`config.mk`:
```
export PLATFORM = ihp-sg13g2
export DESIGN_NAME = mem_port_arbiter
export DESIGN_NICKNAME = d
export VERILOG_FILES = /design/src/rtl/mem_arb_pkg.sv /design/src/rtl/mem_wait_timer.sv /design/src/rtl/mem_port_arbiter.sv
export SDC_FILE = /design/constraint.sdc
export NUM_CORES = 1
export LEC_CHECK = 0
export BUFFER_PORTS_ARGS = -buffer_cell sg13g2_buf_2
export CORE_ASPECT_RATIO = 0.6
export CORE_UTILIZATION = 42
export CTS_CLUSTER_SIZE = 5
export DETAILED_ROUTE_END_ITERATION = 12
export HOLD_SLACK_MARGIN = 0.05
export PLACE_DENSITY = 0.85
export SLEW_MARGIN = 5
export SYNTH_ARGS = -nofsm -noshare
export SYNTH_HDL_FRONTEND = slang
export SYNTH_SLANG_ARGS = --single-unit
```
`constraint.sdc`:
```
create_clock -name clk -period 1.1 [get_ports clk]
set_clock_uncertainty 0.1 [all_clocks]
set_input_delay 0.22 -clock clk [delete_from_list [all_inputs] [get_ports clk]]
set_output_delay 0.22 -clock clk [all_outputs]
set_load 0.01 [all_outputs]
```
`src/rtl/mem_arb_pkg.sv`:
```
// Shared types and defaults for the instruction/data memory port arbiter.
package mem_arb_pkg;

    // Arbiter FSM states.
    typedef enum logic [1:0] {
        ST_IDLE   = 2'd0,
        ST_ACCESS = 2'd1,
        ST_RESP   = 2'd2
    } arb_state_e;

    // Which requester currently owns the memory port.
    typedef enum logic {
        OWN_IF = 1'b0,
        OWN_D  = 1'b1
    } owner_e;

    // Default number of ACCESS cycles allowed without mem_ready.
    localparam int unsigned TIMEOUT_DEFAULT = 15;

    // Fair two-way pick: a lone request wins, a contest goes to the side
    // that was not granted last time.
    function automatic owner_e pick_owner(input logic   if_req,
                                          input logic   d_req,
                                          input owner_e last_grant);
        owner_e pick_s;
        if (if_req && d_req) begin
            pick_s = (last_grant == OWN_D) ? OWN_IF : OWN_D;
        end else if (d_req) begin
            pick_s = OWN_D;
        end else begin
            pick_s = OWN_IF;
        end
        return pick_s;
    endfunction

endpackage

```
`src/rtl/mem_wait_timer.sv`:
```
// Counts ACCESS cycles and flags the cycle in which the limit is reached.
module mem_wait_timer
    import mem_arb_pkg::*;
#(
    parameter int unsigned LIMIT = TIMEOUT_DEFAULT
) (
    input  logic clk,
    input  logic reset,
    input  logic clear,
    input  logic enable,
    output logic expired
);

    // Counter value at which the current enabled cycle is the LIMIT-th one.
    localparam logic [3:0] LAST_COUNT = 4'(LIMIT - 1);

    logic [3:0] count_r;

    // Wait counter: clear has priority over counting.
    always_ff @(posedge clk or negedge reset) begin
        if (!reset) begin
            count_r <= 4'd0;
        end else if (clear) begin
            count_r <= 4'd0;
        end else if (enable) begin
            count_r <= count_r + 4'd1;
        end else begin
            count_r <= count_r;
        end
    end

    // Expiry is reported during the cycle that completes the LIMIT-th count.
    always_comb begin
        expired = enable && (count_r == LAST_COUNT);
    end

endmodule

```
`src/rtl/mem_port_arbiter.sv`:
```
// Arbitrates a fetch port and a data port onto one shared memory port.
// One access at a time: IDLE -> ACCESS -> RESP, with a wait timeout.
module mem_port_arbiter
    import mem_arb_pkg::*;
#(
    parameter int unsigned ADDR_W  = 32,
    parameter int unsigned DATA_W  = 32,
    parameter int unsigned TIMEOUT = TIMEOUT_DEFAULT
) (
    input  logic              clk,
    input  logic              reset,
    input  logic              if_req,
    input  logic [ADDR_W-1:0] if_addr,
    output logic [DATA_W-1:0] if_rdata,
    output logic              if_ack,
    input  logic              d_req,
    input  logic              d_we,
    input  logic [ADDR_W-1:0] d_addr,
    input  logic [DATA_W-1:0] d_wdata,
    output logic [DATA_W-1:0] d_rdata,
    output logic              d_ack,
    output logic              mem_en,
    output logic              mem_we,
    output logic [ADDR_W-1:0] mem_addr,
    output logic [DATA_W-1:0] mem_wdata,
    input  logic [DATA_W-1:0] mem_rdata,
    input  logic              mem_ready,
    output logic              err,
    output logic              busy
);

    arb_state_e        state_r;
    arb_state_e        state_next_s;
    owner_e            owner_r;
    owner_e            last_grant_r;
    owner_e            grant_s;
    logic              we_r;
    logic [ADDR_W-1:0] addr_r;
    logic [DATA_W-1:0] wdata_r;

    logic              tmr_clear_s;
    logic              tmr_enable_s;
    logic              tmr_expired_s;
    logic              timeout_s;

    logic              mem_en_n_s;
    logic              mem_we_n_s;
    logic              if_ack_n_s;
    logic              d_ack_n_s;
    logic              err_n_s;
    logic              busy_n_s;

    logic              mem_en_r;
    logic              mem_we_r;
    logic              if_ack_r;
    logic              d_ack_r;
    logic              err_r;
    logic              busy_r;
    logic [DATA_W-1:0] if_rdata_r;
    logic [DATA_W-1:0] d_rdata_r;

    // Timer runs only in ACCESS and restarts whenever ACCESS is left.
    always_comb begin
        grant_s      = pick_owner(if_req, d_req, last_grant_r);
        tmr_enable_s = (state_r == ST_ACCESS);
        tmr_clear_s  = (state_next_s != ST_ACCESS);
        timeout_s    = (state_r == ST_ACCESS) && !mem_ready && tmr_expired_s;
    end

    mem_wait_timer #(
        .LIMIT   (TIMEOUT)
    ) u_wait_timer (
        .clk     (clk),
        .reset   (reset),
        .clear   (tmr_clear_s),
        .enable  (tmr_enable_s),
        .expired (tmr_expired_s)
    );

    // State register plus the access context latched at grant time.
    always_ff @(posedge clk or negedge reset) begin
        if (!reset) begin
            state_r      <= ST_IDLE;
            owner_r      <= OWN_IF;
            last_grant_r <= OWN_D;
            we_r         <= 1'b0;
            addr_r       <= {ADDR_W{1'b0}};
            wdata_r      <= {DATA_W{1'b0}};
        end else begin
            state_r <= state_next_s;
            if ((state_r == ST_IDLE) && (state_next_s == ST_ACCESS)) begin
                owner_r <= grant_s;
                if (grant_s == OWN_D) begin
                    we_r    <= d_we;
                    addr_r  <= d_addr;
                    wdata_r <= d_wdata;
                end else begin
                    we_r    <= 1'b0;
                    addr_r  <= if_addr;
                    wdata_r <= {DATA_W{1'b0}};
                end
            end else if (state_r == ST_RESP) begin
                last_grant_r <= owner_r;
            end else begin
                owner_r <= owner_r;
            end
        end
    end

    // Next-state logic; mem_ready is only meaningful in ACCESS and beats timeout.
    always_comb begin
        state_next_s = state_r;
        case (state_r)
            ST_IDLE: begin
                if (if_req || d_req) begin
                    state_next_s = ST_ACCESS;
                end else begin
                    state_next_s = ST_IDLE;
                end
            end
            ST_ACCESS: begin
                if (mem_ready || tmr_expired_s) begin
                    state_next_s = ST_RESP;
                end else begin
                    state_next_s = ST_ACCESS;
                end
            end
            ST_RESP: begin
                state_next_s = ST_IDLE;
            end
            default: begin
                state_next_s = ST_IDLE;
            end
        endcase
    end

    // Output decode against the next state, so registered outputs line up with it.
    always_comb begin
        mem_en_n_s = 1'b0;
        mem_we_n_s = 1'b0;
        if_ack_n_s = 1'b0;
        d_ack_n_s  = 1'b0;
        err_n_s    = 1'b0;
        busy_n_s   = (state_next_s != ST_IDLE);
        case (state_next_s)
            ST_ACCESS: begin
                mem_en_n_s = 1'b1;
                if (state_r == ST_IDLE) begin
                    mem_we_n_s = (grant_s == OWN_D) && d_we;
                end else begin
                    mem_we_n_s = we_r;
                end
            end
            ST_RESP: begin
                if (owner_r == OWN_IF) begin
                    if_ack_n_s = 1'b1;
                end else begin
                    d_ack_n_s = 1'b1;
                end
                err_n_s = timeout_s;
            end
            default: begin
                mem_en_n_s = 1'b0;
            end
        endcase
    end

    // Output registers and read-data capture on a successful read.
    always_ff @(posedge clk or negedge reset) begin
        if (!reset) begin
            mem_en_r   <= 1'b0;
            mem_we_r   <= 1'b0;
            if_ack_r   <= 1'b0;
            d_ack_r    <= 1'b0;
            err_r      <= 1'b0;
            busy_r     <= 1'b0;
            if_rdata_r <= {DATA_W{1'b0}};
            d_rdata_r  <= {DATA_W{1'b0}};
        end else begin
            mem_en_r <= mem_en_n_s;
            mem_we_r <= mem_we_n_s;
            if_ack_r <= if_ack_n_s;
            d_ack_r  <= d_ack_n_s;
            err_r    <= err_n_s;
            busy_r   <= busy_n_s;
            if ((state_r == ST_ACCESS) && mem_ready) begin
                if (owner_r == OWN_IF) begin
                    if_rdata_r <= mem_rdata;
                end else if (!we_r) begin
                    d_rdata_r <= mem_rdata;
                end else begin
                    d_rdata_r <= d_rdata_r;
                end
            end else begin
                if_rdata_r <= if_rdata_r;
            end
        end
    end

    assign mem_en    = mem_en_r;
    assign mem_we    = mem_we_r;
    assign mem_addr  = addr_r;
    assign mem_wdata = wdata_r;
    assign if_ack    = if_ack_r;
    assign d_ack     = d_ack_r;
    assign err       = err_r;
    assign busy      = busy_r;
    assign if_rdata  = if_rdata_r;
    assign d_rdata   = d_rdata_r;

endmodule
```
Word-level counts from Yosys, hierarchy flattened
Cells that the tools add are included.
{"block": "totals", "register_bits": 143, "latchBits": 0, "ramBits": 0, "rom_bits": 0, "inputBits": 134, "out_inout_bits": 134, "memories": 0}
{"block": "op_classes", "addsub": 1, "mul": 0, "div": 0, "order_cmp": 0, "n_eq_ne": 6, "shift": 0, "muxes": 19, "n_bitwise": 3, "n_reduce_logical": 16}
{"op": "$mux 32", "count": 2}
{"op": "$mux 1", "count": 13}
{"op": "$mux 4", "count": 2}
{"op": "$logic_and 1x1->1", "count": 7}
{"op": "$add 4x1->4 const B", "count": 1}
{"op": "$eq 2x1->1 const B", "count": 2}
{"op": "$eq 2x2->1 const B", "count": 2}
{"op": "$eq 4x4->1 const B", "count": 1}
{"op": "$pmux 2 s2", "count": 1}
{"op": "$reduce_and 2->1", "count": 2}
{"op": "$reduce_bool 2->1", "count": 2}
{"op": "$not 1->1", "count": 3}
{"op": "$reduce_and 3->1", "count": 1}
{"op": "$logic_not 2->1", "count": 1}
{"op": "$logic_or 1x1->1", "count": 2}
{"op": "$mux 2", "count": 1}
{"op": "$ne 2x1->1 const B", "count": 1}
{"op": "$logic_not 1->1", "count": 1}

Logic depth before layout (Yosys ltp)
Gate-level depths: netlist (run 1).
{"block": "logic_depth", "depth_word": 9, "mapped_depth": 6, "ltp_nobuf": 4}

By module
Synthesis (run 1) repeated with hierarchy kept, for this count alone.
{"block": "unflattened", "cells_unflattened": 561, "hier_area_um2": 11389.6}
{"mod": "mem_port_arbiter", "instances": 1, "cells_each": 544, "area_per_inst_um2": 11061.2}
{"mod": "mem_wait_timer", "instances": 1, "cells_each": 17, "area_per_inst_um2": 328.4}

Worst setup path after synthesis (run 1)
No wires, ideal clock.
{"block": "synth_path", "kind": "register -> register", "start": "reg state_r[0]", "end": "reg d_rdata_r[10] (netlist: d_rdata[10])", "setup_time_ns": 0.122, "t_arrival_ns": 0.953, "t_required_ns": 0.878, "setup_slack_ns": -0.075, "stages_incl_launch_ff": 6, "n_path_buf": 1, "cell_sequence": "dfrbpq_1 -> nand2b_2 -> or2_1 -> nor3_2 -> buf_8 -> mux2_1"}
{"block": "synth_via", "elab_chain_len": 3}
{"element": "from (decl)", "line_no": "mem_port_arbiter.sv:32", "source": "arb_state_e state_r;"}
{"element": "from (signal assigned)", "line_no": "mem_port_arbiter.sv:90", "source": "state_r <= state_next_s;"}
{"element": "$eq 2x1->1", "line_no": "mem_port_arbiter.sv:186", "source": "if ((state_r == ST_ACCESS) && mem_ready) begin"}
{"element": "$logic_and 1x1->1", "line_no": "mem_port_arbiter.sv:186"}
{"element": "$reduce_and 3->1 (no source line)"}
{"element": "to (signal assigned)", "line_no": "mem_port_arbiter.sv:178", "source": "d_rdata_r <= {DATA_W{1'b0}};"}
{"element": "to (signal assigned)", "line_no": "mem_port_arbiter.sv:190", "source": "d_rdata_r <= mem_rdata;"}
{"element": "to (signal assigned)", "line_no": "mem_port_arbiter.sv:192", "source": "d_rdata_r <= d_rdata_r;"}
{"element": "to (decl)", "line_no": "mem_port_arbiter.sv:60", "source": "logic [DATA_W-1:0] d_rdata_r;"}
Every way passes these cells.
A chain may end at the register's enable or synchronous reset.

Final worst setup path (run 1)
{"block": "layout_path", "start": "reg state_r[0]", "end": "reg addr_r[11] (netlist: mem_addr[11])"}
{"block": "layout_via", "elab_chain_len": 7, "word_cells_on_any_way": 8, "classes_between": "eq/ne (2); mux (2); reduce/logical (4)"}
{"element": "$eq 2x1->1", "line_no": "mem_port_arbiter.sv:65, mem_port_arbiter.sv:113"}
{"element": "$logic_and 1x1->1", "line_no": "mem_wait_timer.sv:34", "source": "expired = enable && (count_r == LAST_COUNT);"}
{"element": "$logic_or 1x1->1", "line_no": "mem_port_arbiter.sv:122", "source": "if (mem_ready || tmr_expired_s) begin"}
{"element": "$mux 2", "line_no": "mem_port_arbiter.sv:122"}
{"element": "$pmux 2 s2", "line_no": "mem_port_arbiter.sv:113", "source": "case (state_r)"}
{"element": "$eq 2x1->1", "line_no": "mem_port_arbiter.sv:91", "source": "if ((state_r == ST_IDLE) && (state_next_s == ST_ACCESS)) begin"}
{"element": "$logic_and 1x1->1 (*)", "line_no": "mem_port_arbiter.sv:91"}
{"element": "to (signal assigned)", "line_no": "mem_port_arbiter.sv:87", "source": "addr_r <= {ADDR_W{1'b0}};"}
{"element": "to (signal assigned)", "line_no": "mem_port_arbiter.sv:95", "source": "addr_r <= d_addr;"}
{"element": "to (signal assigned)", "line_no": "mem_port_arbiter.sv:99", "source": "addr_r <= if_addr;"}
{"element": "to (decl)", "line_no": "mem_port_arbiter.sv:38", "source": "logic [ADDR_W-1:0] addr_r;"}
Every way passes the cells marked *; elsewhere a longest branch is shown, timed or not.

==> out/metrics.yaml, run 1 <==
synthFlopType: "dfrbpq_1"
start_util_pct: 42.8
root_buffer: "buf_8"
power_frac_clock_pct: 25.5
routed-via-count: 5859
endpoint_kind: "register"
synth.distinct_cells: 21
port_buffers: 267
p_int_mw: 18.5
p_switching_mw: 5.89
powerDensity_mw_per_mm2: 1360
status: "finished with violations"
clk_latency_ns: 0.36
worstSetupPathType: "register to register"
fin_total_pwr_mw: 24.4
violations: "max-fanout violations, negative setup slack"
p_leak_nw: 635
hpwl_um: 21300
syn_nets: 612
layout_common_cells: "buf_2 (285), dfrbpq_1 (140), dlygate4sd3_1 (131), mux2_1 (65), buf_8 (64)"
place_inst: 803
slew_viol_final: 0
final_cells: 1007
die_area_mm2: 0.0379
clock-sinks: 142
route.detailed.drc: 0
viasPerCell: 5.82
syn_area_per_cell_um2: 22.1
diodes: 0
grt_usage_pct: 11.4
antenna_found_initial: 0
cts_tree: "done"
first_pass_iters: 4
relSlewSlack_pct: 90.2
fanout_violations: 1
setup_tns_ns: -0.656
switching_share_pct: 24.2
worst-path-max-fanout: 8
fmax_mhz: 873
area_growth_pct: 69.9
finalSetupViolations: 41
final_common_cell: "buf_2"
final_nets: 1129
routedWlPerCell_um: 33.6
p_seq_share_pct: 46.2
io_pins: 268
grt_start_max_net_pins: 17
worstPathArrival_ns: 1.27
required_ns: 1.22
worst_pin_slew_ns: 0.247
grt_pass1_wl_um: 48100
drv_cap: 0
fin_ws_ns: -0.0455
synthCells: 478
cts_made_buffers: 49
clkTransAtPathRegs_ns: 0.03
period_share_pct: 104
yosysWarnings: 1
die_w_um: 240
place_congestion: 0.586
start_kind: "register"
ys_seq_area_share_pct: 65.7
grt_pass1_vias: 6203
overflow: 0
holdCritPathClass: "primary input to async pin"
hold_viol: 0
period_minus_slack_ns: 1.15
syn_area_mm2: 0.0106
drive_above_1_share_pct: 38.7
cts_buffer_depth: 3
ir_worst_vdd_mv: 14.9
wl_um: 33800
drt-initial-drc-count: 346
rsz0062_at_grt: "true"
antenna_left: 0
rows: 32
ys_ff_latch: 142
htreeDepth: 5
pwr-share-comb_pct: 28.3
taps: 0
core_area_mm2: 0.0247
die_y_um: 158
state kept, by name, indices dropped and copies added, names as in the netlist:
name	flops
mem_we	1
owner_r	1
last_grant_r	1
d_rdata	32
if_rdata	32
d_ack	1
err	1
mem_addr	32
we_r	1
busy	1
if_ack	1
state_r	2
mem_wdata	32
u_wait_timer.count_r	4
logic make-up after synthesis:
group	Yosys count	synth area share, %
DFF	142	65.7
and+or+nand+nor	93	7.42
muxes	65	11.1
buffers and inverters	68	4.58
AOI/OAI and AO/OA	110	11.1
timing repair:
item,in CTS,in global routing
hold buffers,130,1
resized for setup,5,19
setup buffers,6,5
hold endpoints to repair,132,2
endpoints found under the setup margin,48,109
power groups by stage:
stage	Combinational, mW	Sequential [mW]	Clock, mW
finish	6.90	11.3	6.23
global placement	5.94	11.2	0
detailed placement	6.14	11.2	0
floorplan	2.31	11.5	0
CTS	6.48	11.2	6.26
global route	7.34	11.4	6.53
cell usage after synthesis, drive strengths merged, types with 2 or more instances:
| library cell | n | area share (%) |
|---|---|---|
| inv | 38 | 2.0 |
| nand4 | 2 | 0.21 |
| a22oi | 35 | 3.6 |
| and2 | 35 | 3.0 |
| nor2 | 5 | 0.41 |
| nand2 | 40 | 2.7 |
| mux2 | 65 | 11 |
| dfrbpq | 142 | 66 |
| nand2b | 5 | 0.48 |
| a21oi | 35 | 3.0 |
| a21o | 33 | 4.0 |
| o21ai | 7 | 0.60 |
| nor2b | 3 | 0.26 |
| buf | 30 | 2.6 |
final timing paths:
kind                                 to  slack (ns)  cells past startpoint         start
setup / recovery           mem_addr[11]       -0.05                      7    state_r[0]
hold / removal             mem_addr[27]        0.14                      2         reset
setup reg to reg           mem_addr[11]       -0.05                      7    state_r[0]
hold reg to reg            last_grant_r        0.19                      2  last_grant_r
max in group asynchronous  mem_addr[31]        0.45                      3         reset
min in group clk                   we_r        0.17                      5        if_req
stage by stage:
stage / cell area (um2) / utilization [%] / hold WS [ns] / setup slack (ns)
2_1_floorplan: 10600 / - / 0.160 / -0.0635
3_3_place_gp: 13900 / 56.4 / 0.179 / -0.0557
5_1_grt: 18000 / 72.7 / 0.141 / -0.0845
6_report: 18000 / 72.7 / 0.144 / -0.0455
3_5_place_dp: 14000 / 56.4 / 0.185 / -0.146
4_1_cts: 17800 / 71.8 / -0.0465 / -0.0292
layer usage:
metal,routed length (um),up-vias,global-route usage [%]
Metal1,-,2799,-
Metal2,19100,2788,31.2
Metal3,12700,268,15.3
Metal4,2080,4,1.57
Metal5,8,-,0
area by class of cell:
| cell class | instances | area (um2) |
|---|---|---|
| multi-input combinational | 268 | 3160 |
| clock inverter | 14 | 76.2 |
| inverter | 38 | 207 |
| sequential | 142 | 6960 |
| timing repair buffer | 496 | 6070 |
| clock buffer | 49 | 1500 |
| fill | 956 | 6750 |
worst max-delay path, cell delays in order (launching register included):
cell	delay, ns
dfrbpq_2	0.19
nor2_1	0.09
nand2b_1	0.11
buf_4	0.13
buf_8	0.08
buf_2	0.10
a21oi_1	0.09
a22oi_1	0.11
Note: power is estimated with default switching activity, not from simulation.
==> inputs of run 2 (changes only) <==
--- a/config.mk
+++ b/config.mk
@@ -6,12 +6,14 @@
 export NUM_CORES = 1
 export LEC_CHECK = 0
 export BUFFER_PORTS_ARGS = -buffer_cell sg13g2_buf_2
+export CELL_PAD_IN_SITES_DETAIL_PLACEMENT = 0
+export CELL_PAD_IN_SITES_GLOBAL_PLACEMENT = 1
 export CORE_ASPECT_RATIO = 0.6
-export CORE_UTILIZATION = 42
+export CORE_UTILIZATION = 30
 export CTS_CLUSTER_SIZE = 5
 export DETAILED_ROUTE_END_ITERATION = 12
 export HOLD_SLACK_MARGIN = 0.05
-export PLACE_DENSITY = 0.85
+export PLACE_DENSITY = 0.78
 export SLEW_MARGIN = 5
 export SYNTH_ARGS = -nofsm -noshare
 export SYNTH_HDL_FRONTEND = slang
==> run 2 against run 1 <==
The run still ends with max-fanout violations, negative setup slack unresolved. Sequential share of layout area fell by 1.7 points. Non-clock buffer count grew 25. Combinational power grew 9.9%. Die area up 32%. Critical endpoint is now mem_wdata[17]. Largest cell class unchanged.
==> out/metrics.yaml, run 2 (same netlist as run 1, synthesis figures left out) <==
drv_cap: 0  # unchanged
start_util_pct: 30.5  # -12 points
cts_tree: "done"
grt_pass1_wl_um: 44900  # -6.6%
cp_slowest_cell: "dfrbpq_2"
die_w_um: 278  # +16%
path_common_cell: "buf_8"
regArea_mm2: 0.00696  # unchanged
taps: 0  # unchanged
diodes: 0  # unchanged
ir_worst_vdd_mv: 14.7  # -1.3%
period_share_pct: 106  # +2.2 points
drive_above_1_share_pct: 41.8  # +3.0 points
wl_um: 30800  # -9.0%
crit_chain: "buf_2 -> nor2_2 -> nand2b_1 -> buf_8 -> nor2_2 -> buf_8 -> buf_8 -> a21o_1"
routed-via-count: 5513  # -5.9%
required_ns: 1.25  # +0.03 ns
holdCritPathClass: "primary input to register"
p_int_mw: 19.2  # +3.7%
fin_ws_ns: -0.0692  # -0.0237 ns
worstSetupPathType: "register to register"
root_buffer: "buf_8"
dpl_worst_slack_ns: -0.218  # -0.0723 ns
fin_total_pwr_mw: 25.0  # +2.5%
place_congestion: 0.581  # -0.97%
fmax_mhz: 855  # -2.0%
hpwl_um: 21800  # +2.6%
final_common_cell: "buf_2"
drt-initial-drc-count: 223  # -36%
area_growth_pct: 77.6
fillerInstances: 1787  # +87%
layout_common_cells: "buf_2 (289), dfrbpq_1 (140), dlygate4sd3_1 (130), buf_8 (69), mux2_1 (65)"
htreeDepth: 5  # unchanged
start_kind: "register"
rows: 38  # +19%
clk_latency_ns: 0.36  # about the same
finalSetupViolations: 99  # +140%
antenna_found_initial: 0  # unchanged
cts_made_buffers: 49  # unchanged
viasPerCell: 5.34  # -8.2%
cpPeakStageDelay_ns: 0.18  # about the same
grt_pass1_vias: 5997  # -3.3%
routedWlPerCell_um: 29.8  # -11%
status: "finished with violations"
hold_viol: 0  # unchanged
worst-path-max-fanout: 8  # unchanged
worst_pin_slew_ns: 0.249  # +0.00186 ns
first_pass_iters: 4  # unchanged
clkTransAtPathRegs_ns: 0.03  # about the same
overflow: 0  # unchanged
p_leak_nw: 1220  # +92%
antenna_left: 0  # unchanged
pwr-share-comb_pct: 30.3  # +2.0 points
die_area_mm2: 0.0501  # +32%
fanout_violations: 1  # unchanged
p_seq_share_pct: 44.8  # -1.4 points
switching_share_pct: 23.3  # -0.84 points
power_frac_clock_pct: 24.9  # -0.6 points
final_cells: 1032  # +2.5%
place_inst: 824  # +2.6%
grt_start_max_net_pins: 17  # unchanged
clock-sinks: 142  # unchanged
relSlewSlack_pct: 90.1  # about the same
cts_buffer_depth: 3  # unchanged
powerDensity_mw_per_mm2: 1330  # -1.9%
core_area_mm2: 0.0347  # +40%
period_minus_slack_ns: 1.17  # +0.0237 ns
final_nets: 1154  # +2.2%
p_switching_mw: 5.83  # -1.0%
port_buffers: 267  # unchanged
rsz0062_at_grt: "true"
multi_input_area_mm2: 0.00329  # +4.0%
slew_viol_final: 0  # unchanged
endpoint_kind: "register"
die_y_um: 181  # +14%
violations: "max-fanout violations, negative setup slack"
io_pins: 268  # unchanged
grt_usage_pct: 7.83  # -3.6 points
route.detailed.drc: 0  # unchanged
worstPathArrival_ns: 1.32  # +0.05 ns
run 2: cell types whose count changed in the layout (fill, tap and decap cells not counted), sizes merged:
cell / delta
buf: +26
dlygate4sd3: -1
run 2: area by class of cell:
| cell class | instances | share of cell area [%] |
|---|---|---|
| flip-flops and latches | 142 | 37.0 |
| repair buffers | 521 | 36.0 |
| multi-input cells | 268 | 17.5 |
| clock buffers | 49 | 8.00 |
| inverters | 38 | 1.10 |
| clock inverters | 14 | 0.405 |
run 2: power by group through the flow:
| stage | logic [mW] | registers (mW) | clock network [mW] |
|---|---|---|---|
| 6_report | 7.58 | 11.2 | 6.23 |
| 5_1_grt | 8.11 | 11.4 | 6.58 |
| 4_1_cts | 6.84 | 11.2 | 6.31 |
| 3_5_place_dp | 6.23 | 11.2 | 0 |
| 3_3_place_gp | 6.13 | 11.2 | 0 |
| 2_1_floorplan | 2.31 | 11.5 | 0 |
run 2: metrics by stage:
step	setup TNS [ns]	cell area (um2)	utilization [%]	hold slack [ns]
after floorplan	-1.91	10600	-	0.160
after global placement	-5.07	14100	40.6	0.175
after detailed placement	-8.90	14100	40.6	0.177
after CTS	-3.05	18100	52.1	-0.0712
after global routing	-9.65	18800	54.1	0.0712
final	-3.48	18800	54.1	0.0725
run 2: worst paths after layout:
check	endpoint	startpoint	cells after the start	slack [ns]
max reg2reg	mem_wdata[17]	state_r[1]	8	-0.07
max	mem_wdata[17]	state_r[1]	8	-0.07
min reg2reg	last_grant_r	last_grant_r	2	0.18
min in group asynchronous	state_r[1]	reset	3	0.43
min	state_r[1]	mem_ready	4	0.07
max in group asynchronous	mem_addr[30]	reset	4	0.16
run 2: critical path: cells and delay by family, from the launching register on:
kind,cells,cell delay [ns]
flops,1,0.18
compound gates,1,0.10
simple gates,3,0.27
buf+inv,4,0.41
run 2: layer usage:
metal   track usage, %  vias to the layer above  wire, um
Metal5               0                        -         5
Metal3            11.7                       90     12300
Metal4           0.154                        2       660
Metal2            20.3                     2563     17800
Metal1               -                     2858         -
run 2: repair_timing:
item                                    CTS  global route
endpoints found under the setup margin   87           131
hold buffers                            129             1
pin swaps                                 7            49
resized for setup                        26            61
hold endpoints to repair                132             2
setup buffers                             8             8
==> inputs of run 3 (changes only) <==
--- a/config.mk
+++ b/config.mk
@@ -13,7 +13,7 @@
 export CTS_CLUSTER_SIZE = 5
 export DETAILED_ROUTE_END_ITERATION = 12
 export HOLD_SLACK_MARGIN = 0.05
-export PLACE_DENSITY = 0.78
+export PLACE_DENSITY_LB_ADDON = 0.2
 export SLEW_MARGIN = 5
 export SYNTH_ARGS = -nofsm -noshare
 export SYNTH_HDL_FRONTEND = slang
==> run 3 against run 2 <==
The flow still finishes with violations (max-fanout violations, negative setup slack). Wire length fell by 1.1%. Clock power barely moved. Power fell by 2.3%. Die area did not move. Largest cell class unchanged. Highest routed layer unchanged.
==> out/metrics.yaml, run 3 (same netlist as run 1, synthesis figures left out) <==
drv_cap: 0  # unchanged
die_y_um: 181  # unchanged
viasPerCell: 5.32  # -0.33%
endpoint_kind: "register"
area_growth_pct: 72.8
holdWs_ns: 0.0554  # -0.0171 ns
cts_made_buffers: 49  # unchanged
routed-via-count: 5436  # -1.4%
grt_pass1_vias: 5967  # -0.50%
rows: 38  # unchanged
clkTransAtPathRegs_ns: 0.03  # about the same
path_buf_inv: 2  # -2
fanout_violations: 1  # unchanged
metal2_length_um: 17300  # -3.0%
antenna_left: 0  # unchanged
die_area_mm2: 0.0501  # unchanged
worst-path-max-fanout: 8  # unchanged
layout_common_cells: "buf_2 (290), dfrbpq_1 (140), dlygate4sd3_1 (130), buf_8 (71), mux2_1 (65)"
route.detailed.drc: 0  # unchanged
first_pass_iters: 4  # unchanged
rsz0062_at_grt: "true"
overflow: 0  # unchanged
ir_worst_vdd_mv: 18.8  # +28%
start_util_pct: 30.5  # unchanged
antenna_found_initial: 0  # unchanged
route.metal4.wl_um: 770  # +17%
grt_usage_pct: 7.75  # -0.076 points
crit_chain: "nand2b_2 -> or2_1 -> nor3_2 -> buf_2 -> buf_8 -> mux2_1"
holdCritPathClass: "primary input to register"
fin_ws_ns: -0.0638  # +0.00539 ns
drive_above_1_share_pct: 41.1  # -0.63 points
io_pins: 268  # unchanged
hpwl_um: 21800  # about the same
grt_pass1_wl_um: 45000  # +0.13%
violations: "max-fanout violations, negative setup slack"
htreeDepth: 5  # unchanged
slew_viol_final: 0  # unchanged
routedWlPerCell_um: 29.8  # about the same
port_buffers: 267  # unchanged
period_share_pct: 106  # -0.49 points
place_congestion: 0.582  # +0.31%
die_w_um: 278  # unchanged
wl_um: 30500  # -1.1%
worstPathArrival_ns: 1.31  # about the same
root_buffer: "buf_8"
final_nets: 1143  # -0.95%
diodes: 0  # unchanged
cp_slowest_cell: "dfrbpq_2"
taps: 0  # unchanged
worstSetupPathType: "register to register"
cpPeakStageDelay_ns: 0.18  # about the same
fmax_mhz: 859  # +0.46%
drt-initial-drc-count: 253  # +13%
worst_pin_slew_ns: 0.226  # -0.0222 ns
finalSetupViolations: 85  # -14%
relSlewSlack_pct: 91.0  # +0.89 points
clk_latency_ns: 0.36  # about the same
start_kind: "register"
wl_metal3_um: 12400  # +0.66%
powerDensity_mw_per_mm2: 1340  # +0.45%
cts_tree: "done"
clock-sinks: 142  # unchanged
period_minus_slack_ns: 1.16  # -0.00539 ns
grt_start_max_net_pins: 17  # unchanged
required_ns: 1.24  # about the same
p_leak_nw: 1230  # +0.91%
hold_viol: 0  # unchanged
setup_tns_ns: -2.46  # +1.02 ns
cts_buffer_depth: 3  # unchanged
final_common_cell: "buf_2"
status: "finished with violations"
core_area_mm2: 0.0347  # unchanged
critPathTopFamily: "simple AND/OR/NAND/NOR gates"
run 3: worst min-delay path, stage by stage:
cell	delay, ns
buf_2	0.06
inv_1	0.04
buf_1	0.07
a21oi_1	0.08
run 3: final timing paths:
check / startpoint / to / slack (ns) / cells past startpoint
hold reg to reg: mem_addr[26] / mem_addr[26] / 0.19 / 2
hold / removal: mem_ready / state_r[1] / 0.06 / 4
setup / recovery: state_r[1] / d_rdata[7] / -0.06 / 6
max in group asynchronous: reset / owner_r / 0.14 / 4
setup reg to reg: state_r[1] / d_rdata[7] / -0.06 / 6
min in group asynchronous: reset / d_rdata[4] / 0.43 / 3
run 3: area by class of cell:
| cell class | instances | area (um2) |
|---|---|---|
| clock inverters | 14 | 76.2 |
| multi-input cells | 268 | 3270 |
| clock buffers | 49 | 1500 |
| inverters | 38 | 207 |
| flip-flops and latches | 142 | 6960 |
| repair buffers | 510 | 6280 |
| fillers | 1829 | 16500 |
run 3: power breakdown:
group	internal, mW	switching (mW)	total, mW
Clock	4.34	1.89	6.23
Combinational	4.04	2.92	6.95
Sequential	10.3	0.911	11.3
Total	18.7	5.72	24.4
run 3: per-stage QoR:
stage	area (um2)	utilization [%]	setup slack, ns	power, mW	std cells
5_1_grt	18300	52.7	-0.121	25.5	1021
2_1_floorplan	10600	-	-0.0635	13.8	478
3_5_place_dp	14100	40.6	-0.207	17.5	819
4_1_cts	17900	51.6	-0.0554	24.2	1015
6_report	18300	52.7	-0.0638	24.4	1021
3_3_place_gp	14100	40.6	-0.125	17.4	818
run 3: layer usage:
layer	up-vias	GRT usage (%)	part of all wire, %
Metal4	2	0.214	2.5
Metal2	2527	19.8	57
Metal3	84	11.8	41
Metal1	2823	-	-
Metal5	-	0	0.023
run 3: timing repair:
action                     CTS  global route
hold buffers               130             0
setup endpoints to repair   78           122
pin swaps                    1             6
resized for setup           13            46
hold endpoints to repair   131             0
setup buffers                3             6
